===== src/rtl/timer_loader.sv =====
// timer_loader: microwave-style m:ss keypad entry feeding the digit counters' parallel-load bus.
module timer_loader #(
  parameter logic [3:0] ENTER_CODE = 4'hA,
  parameter logic [3:0] CANCEL_CODE = 4'hB,
  parameter int MAX_TENS = 5
) (
  input  logic       clk,
  input  logic       clear,
  input  logic       key_valid,
  input  logic [3:0] key_code,
  input  logic       timer_busy,
  output logic       loadn,
  output logic [3:0] min_data,
  output logic [2:0] tens_data,
  output logic [3:0] units_data,
  output logic       entry_active,
  output logic [1:0] digit_count,
  output logic       error
);
  typedef enum logic [1:0] {IDLE, ENTRY, LOAD} state_t;
  localparam logic [3:0] max_t = 4'(MAX_TENS);
  state_t state;
  logic [11:0] digits;
  logic [1:0] cnt;
  logic is_digit, enter, cancel;
  assign is_digit = key_valid && !timer_busy && key_code <= 4'd9;
  assign enter = key_valid && !timer_busy && key_code == ENTER_CODE;
  assign cancel = key_valid && key_code == CANCEL_CODE;
  always_ff @(posedge clk)
    if (clear) begin
      state <= IDLE;
      digits <= '0;
      cnt <= '0;
      loadn <= 1'b1;
      error <= 1'b0;
    end else begin
      loadn <= 1'b1;
      error <= 1'b0;
      case (state)
        IDLE:
          if (is_digit) begin
            digits <= {digits[7:0], key_code};
            cnt <= 2'd1;
            state <= ENTRY;
          end
        ENTRY:
          if (cancel) begin
            digits <= '0;
            cnt <= '0;
            state <= IDLE;
          end else if (is_digit && cnt != 2'd3) begin
            digits <= {digits[7:0], key_code};
            cnt <= cnt + 2'd1;
          end else if (enter && digits[7:4] <= max_t) begin
            loadn <= 1'b0;
            state <= LOAD;
          end else if (enter) begin
            digits <= '0;
            cnt <= '0;
            error <= 1'b1;
            state <= IDLE;
          end
        default: begin
          digits <= '0;
          cnt <= '0;
          state <= IDLE;
        end
      endcase
    end
  // the bus always mirrors the buffer; counters only sample it while loadn is low
  assign min_data = digits[11:8];
  assign tens_data = digits[6:4];
  assign units_data = digits[3:0];
  assign digit_count = cnt;
  assign entry_active = cnt != 2'd0;
endmodule


===== config.mk =====
export PLATFORM = asap7
export DESIGN_NAME = timer_loader
export DESIGN_NICKNAME = d
export VERILOG_FILES = /design/src/rtl/timer_loader.sv
export SDC_FILE = /design/constraint.sdc
export NUM_CORES = 1
export LEC_CHECK = 0
export BUFFER_PORTS_ARGS = -buffer_cell BUFx4_ASAP7_75t_R
export CAP_MARGIN = 20
export CORE_MARGIN = 1.2
export CORE_UTILIZATION = 50
export CORNER = WC
export CTS_BUF_LIST = BUFx16f_ASAP7_75t_R
export CTS_CLUSTER_SIZE = 12
export DETAILED_ROUTE_END_ITERATION = 7
export GPL_TIMING_DRIVEN = 0
export HOLD_SLACK_MARGIN = 10.0
export PLACE_DENSITY_LB_ADDON = 0.2
export SETUP_SLACK_MARGIN = 20.0
export SYNTH_ARGS = -nofsm -noshare
export SYNTH_HDL_FRONTEND = slang
export SYNTH_SLANG_ARGS = --single-unit

===== constraint.sdc =====
# times in ps, capacitances in fF
create_clock -name clk -period 357 [get_ports clk]
set_input_delay 17.85 -clock clk [delete_from_list [all_inputs] [get_ports clk]]
set_output_delay 17.85 -clock clk [all_outputs]
set_load 1 [all_outputs]

==> results.yml <==
yosys:
  async_flop_share: 0
  synth-compound-area-share: 0.3085
  synth-adder-area-share: 0
  yosysSeqAreaShare: 0.3276
  ys_seq_elements: 18
  yosys.area_share.simple: 0.1802
  netlist_instances: 140
  synth_xor_area_frac: 0.01001
  avgSynthCellArea_um2: 0.1145
  yosysWarningCount: 1
  synth_comb_area_leader: "compound AO/OA/AOI/OAI gates"
  syn_area_um2: 16.02
  synth.distinct_cells: 24
  synthFlopType: "DFFHQNx1"
  syn_nets: 148
place:
  gp_congestion: 0.4621
  dp_hpwl_um: 227.5
  dp_cells: 202
  post_dp_cell_area_um2: 19.46
  io_buffers: 22
timing:
  min_period_ps: 372.3
  worst_pin_slew_ps: 90.04
  hold_violations: 0
  slew_headroom: 0.7186
  timing.final.ws_setup_ps: -15.25
  clock_skew_ps: 2.021
  slew_violations: 0
  setup_violations: 13
  fmax_ghz: 2.686
  finalCritPeriodShare: 1.043
  hold-worst-slack_ps: 14.40
  rsz0062_at_grt: "true"
pwr:
  finalPower_uw: 137.4
  p_leak_uw: 0.3387
  sw_frac_of_total: 0.2169
  p_comb_frac: 0.159
  p_int_uw: 107.3
  cellPowerDensity_mw_per_mm2: 6546
  power_frac_seq: 0.369
  ir_drop_mv: 5.403
  p_clk_frac: 0.472
  p_sw_uw: 29.82
hold_path:
  hold_depth: 3
  hp-start: "clear"
  min_path_type: "input pin to register"
  min_to: "error$_SDFF_PP0_"
detailed_routing:
  drcViolationCount: 0
  dr.pass1.iters: 2
  wl_per_cell_um: 1.453
  vias: 1265
  ant_nets: 0
  routed_wl_um: 308
  drtIter0Drc: 59
  vias_per_cell: 5.967
cts:
  path_clk_slew_ps: 14
  root_buffer: "BUFx16f"
  cts_buffer_depth: 2
  clk_latency_ps: 50
  cts.sinks: 18
  cts-htree-levels: 1
  numCtsBuffers: 3
  holdBufCountCts: 0
  tritoncts: "done"
setup_path:
  critical_path_class: "register to register"
  worst-path-max-fanout: 10
  path_cells: "OR2x2 > AND4x2 > OR4x2 > BUFx6f > OA211x2 > AO21x2"
  r2r-end: "digits[7]$_SDFFE_PP0P_"
  reg2reg_depth: 6
  r2r-start: "digit_count[1]$_SDFFE_PP0P_"
  startpoint_type: "register"
  cp_slowest_cell: "OR4x2"
  max_stage_delay_ps: 84
  rrSetupSlack_ps: -15
  endpoint_kind: "register"
  worst_ep_required_time_ps: 401
  arrival_ps: 416
global_route:
  grt_pass1_vias: 1207
  gr-usage-all-layers: 0.05822
  grt_max_degree: 11
  grt_pass1_wl_um: 515
  grt_remaining_overflow: 0
cells_and_area:
  final_util: 0.6923
  nNetsFinal: 181
  final_cell_mix: "OA211x2, INVx1, BUFx2"
  layout_commonest_cell: "OA211x2"
  num_antenna_cells: 0
  syn_to_final_growth_pct: 31.03
  finish.instance_area_um2: 21.00
  final-instance-count-excl-fill: 212
  drive_gt1_frac: 0.5523
die:
  fp.dieW_um: 8.060
  start_util: 0.5284
  dieArea_um2: 64.96
  core_area_um2: 30.33
  die_y_um: 8.060
  ios: 24
  fp-row-count: 20
status:
  status: "complete, but fails checks"
  violations: "negative setup slack"
flow_run:
  drv_cap: 0
## Yosys cell counts (2+ instances only)
cell type / number / share of area
AND3x1: 3 / 0.016
OA211x2: 24 / 0.17
NOR2x1: 13 / 0.071
INVx1: 23 / 0.063
AO32x1: 2 / 0.015
DFFHQNx1: 18 / 0.33
OR4x1: 2 / 0.013
BUFx3: 2 / 0.011
AND4x1: 2 / 0.013
NAND2x1: 3 / 0.016
AND2x2: 2 / 0.011
AO21x2: 8 / 0.051
OAI21x1: 4 / 0.029
BUFx2: 20 / 0.091
AO21x1: 4 / 0.022
OR2x2: 2 / 0.011
## critical path, delay by kind of cell, from the launching register on
| kind | cells | cell delay (ps) |
|---|---|---|
| AND/OR/NAND/NOR | 3 | 155 |
| buffers and inverters | 1 | 42 |
| AO/OA/AOI/OAI | 2 | 88 |
| flip-flops | 1 | 80 |
## power by group through the flow
| stage | registers [uW] | logic (uW) | clock network (uW) |
|---|---|---|---|
| after floorplan | 51.9 | 14.5 | 0 |
| after global placement | 52.0 | 20.2 | 0 |
| after detailed placement | 52.0 | 20.4 | 0 |
| after CTS | 50.8 | 21.8 | 65.0 |
| after global routing | 50.8 | 23.0 | 66.6 |
| final | 50.7 | 21.9 | 64.8 |
## layer usage
| metal | wire [um] | vias to the layer above | GRT usage |
|---|---|---|---|
| M7 | 0 | - | 0 |
| M6 | 0 | 0 | 0 |
| M5 | 8 | 0 | 0.01841 |
| M4 | 18 | 13 | 0.01674 |
| M3 | 150 | 58 | 0.1198 |
| M2 | 130 | 663 | 0.1273 |
| M1 | - | 531 | - |
## state kept, by name, summed over array words and instances, names as in the netlist
register,flops
state,2
error,1
digit_count,2
digits,12
loadn,1
## logic make-up after synthesis
family | Yosys count
buffers and inverters | 46
AO/OA/AOI/OAI | 44
AND/OR/NAND/NOR | 31
flip-flops | 18
XOR/XNOR | 1
## area by class of cell
class                      instances  area [um2]
multi-input combinational         76       7.990
clock inverter                     1     0.05832
clock buffer                       3      0.9623
timing repair buffer              28       2.697
tap                               40       1.166
buffer                            23       1.866
fill                             180       9.331
sequential                        18       5.249
inverter                          23       1.006
## timing repair
action                                  CTS  global route
cloned                                    0             0
endpoints found under the setup margin   16            16
gates resized for setup                   2             0
pin swaps                                 1             1
setup buffers                             5             1
## through the flow
| stage | setup TNS (ps) | setup slack (ps) |
|---|---|---|
| 2_1_floorplan | -371.5 | -31.99 |
| 3_3_place_gp | -696.3 | -56.59 |
| 3_5_place_dp | -669.6 | -55.07 |
| 4_1_cts | -126.8 | -12.68 |
| 5_1_grt | -253.0 | -22.91 |
| 6_report | -148.9 | -15.25 |
## worst max path at each step
stage / start / endpoint / slack [ps] / cells after the start
final: digit_count[1]$_SDFFE_PP0P_ / digits[7]$_SDFFE_PP0P_ / -15 / 6
after global routing: digit_count[1]$_SDFFE_PP0P_ / digits[7]$_SDFFE_PP0P_ / -23 / 6
after CTS: digit_count[1]$_SDFFE_PP0P_ / digits[7]$_SDFFE_PP0P_ / -13 / 6
after global placement: digit_count[0]$_SDFFE_PP0P_ / digits[11]$_SDFFE_PP0P_ / -57 / 6
after detailed placement: digit_count[0]$_SDFFE_PP0P_ / digits[0]$_SDFFE_PP0P_ / -55 / 6
after floorplan: digit_count[0]$_SDFFE_PP0P_ / digits[0]$_SDFFE_PP0P_ / -32 / 6
(Power assumes the default switching activity.)
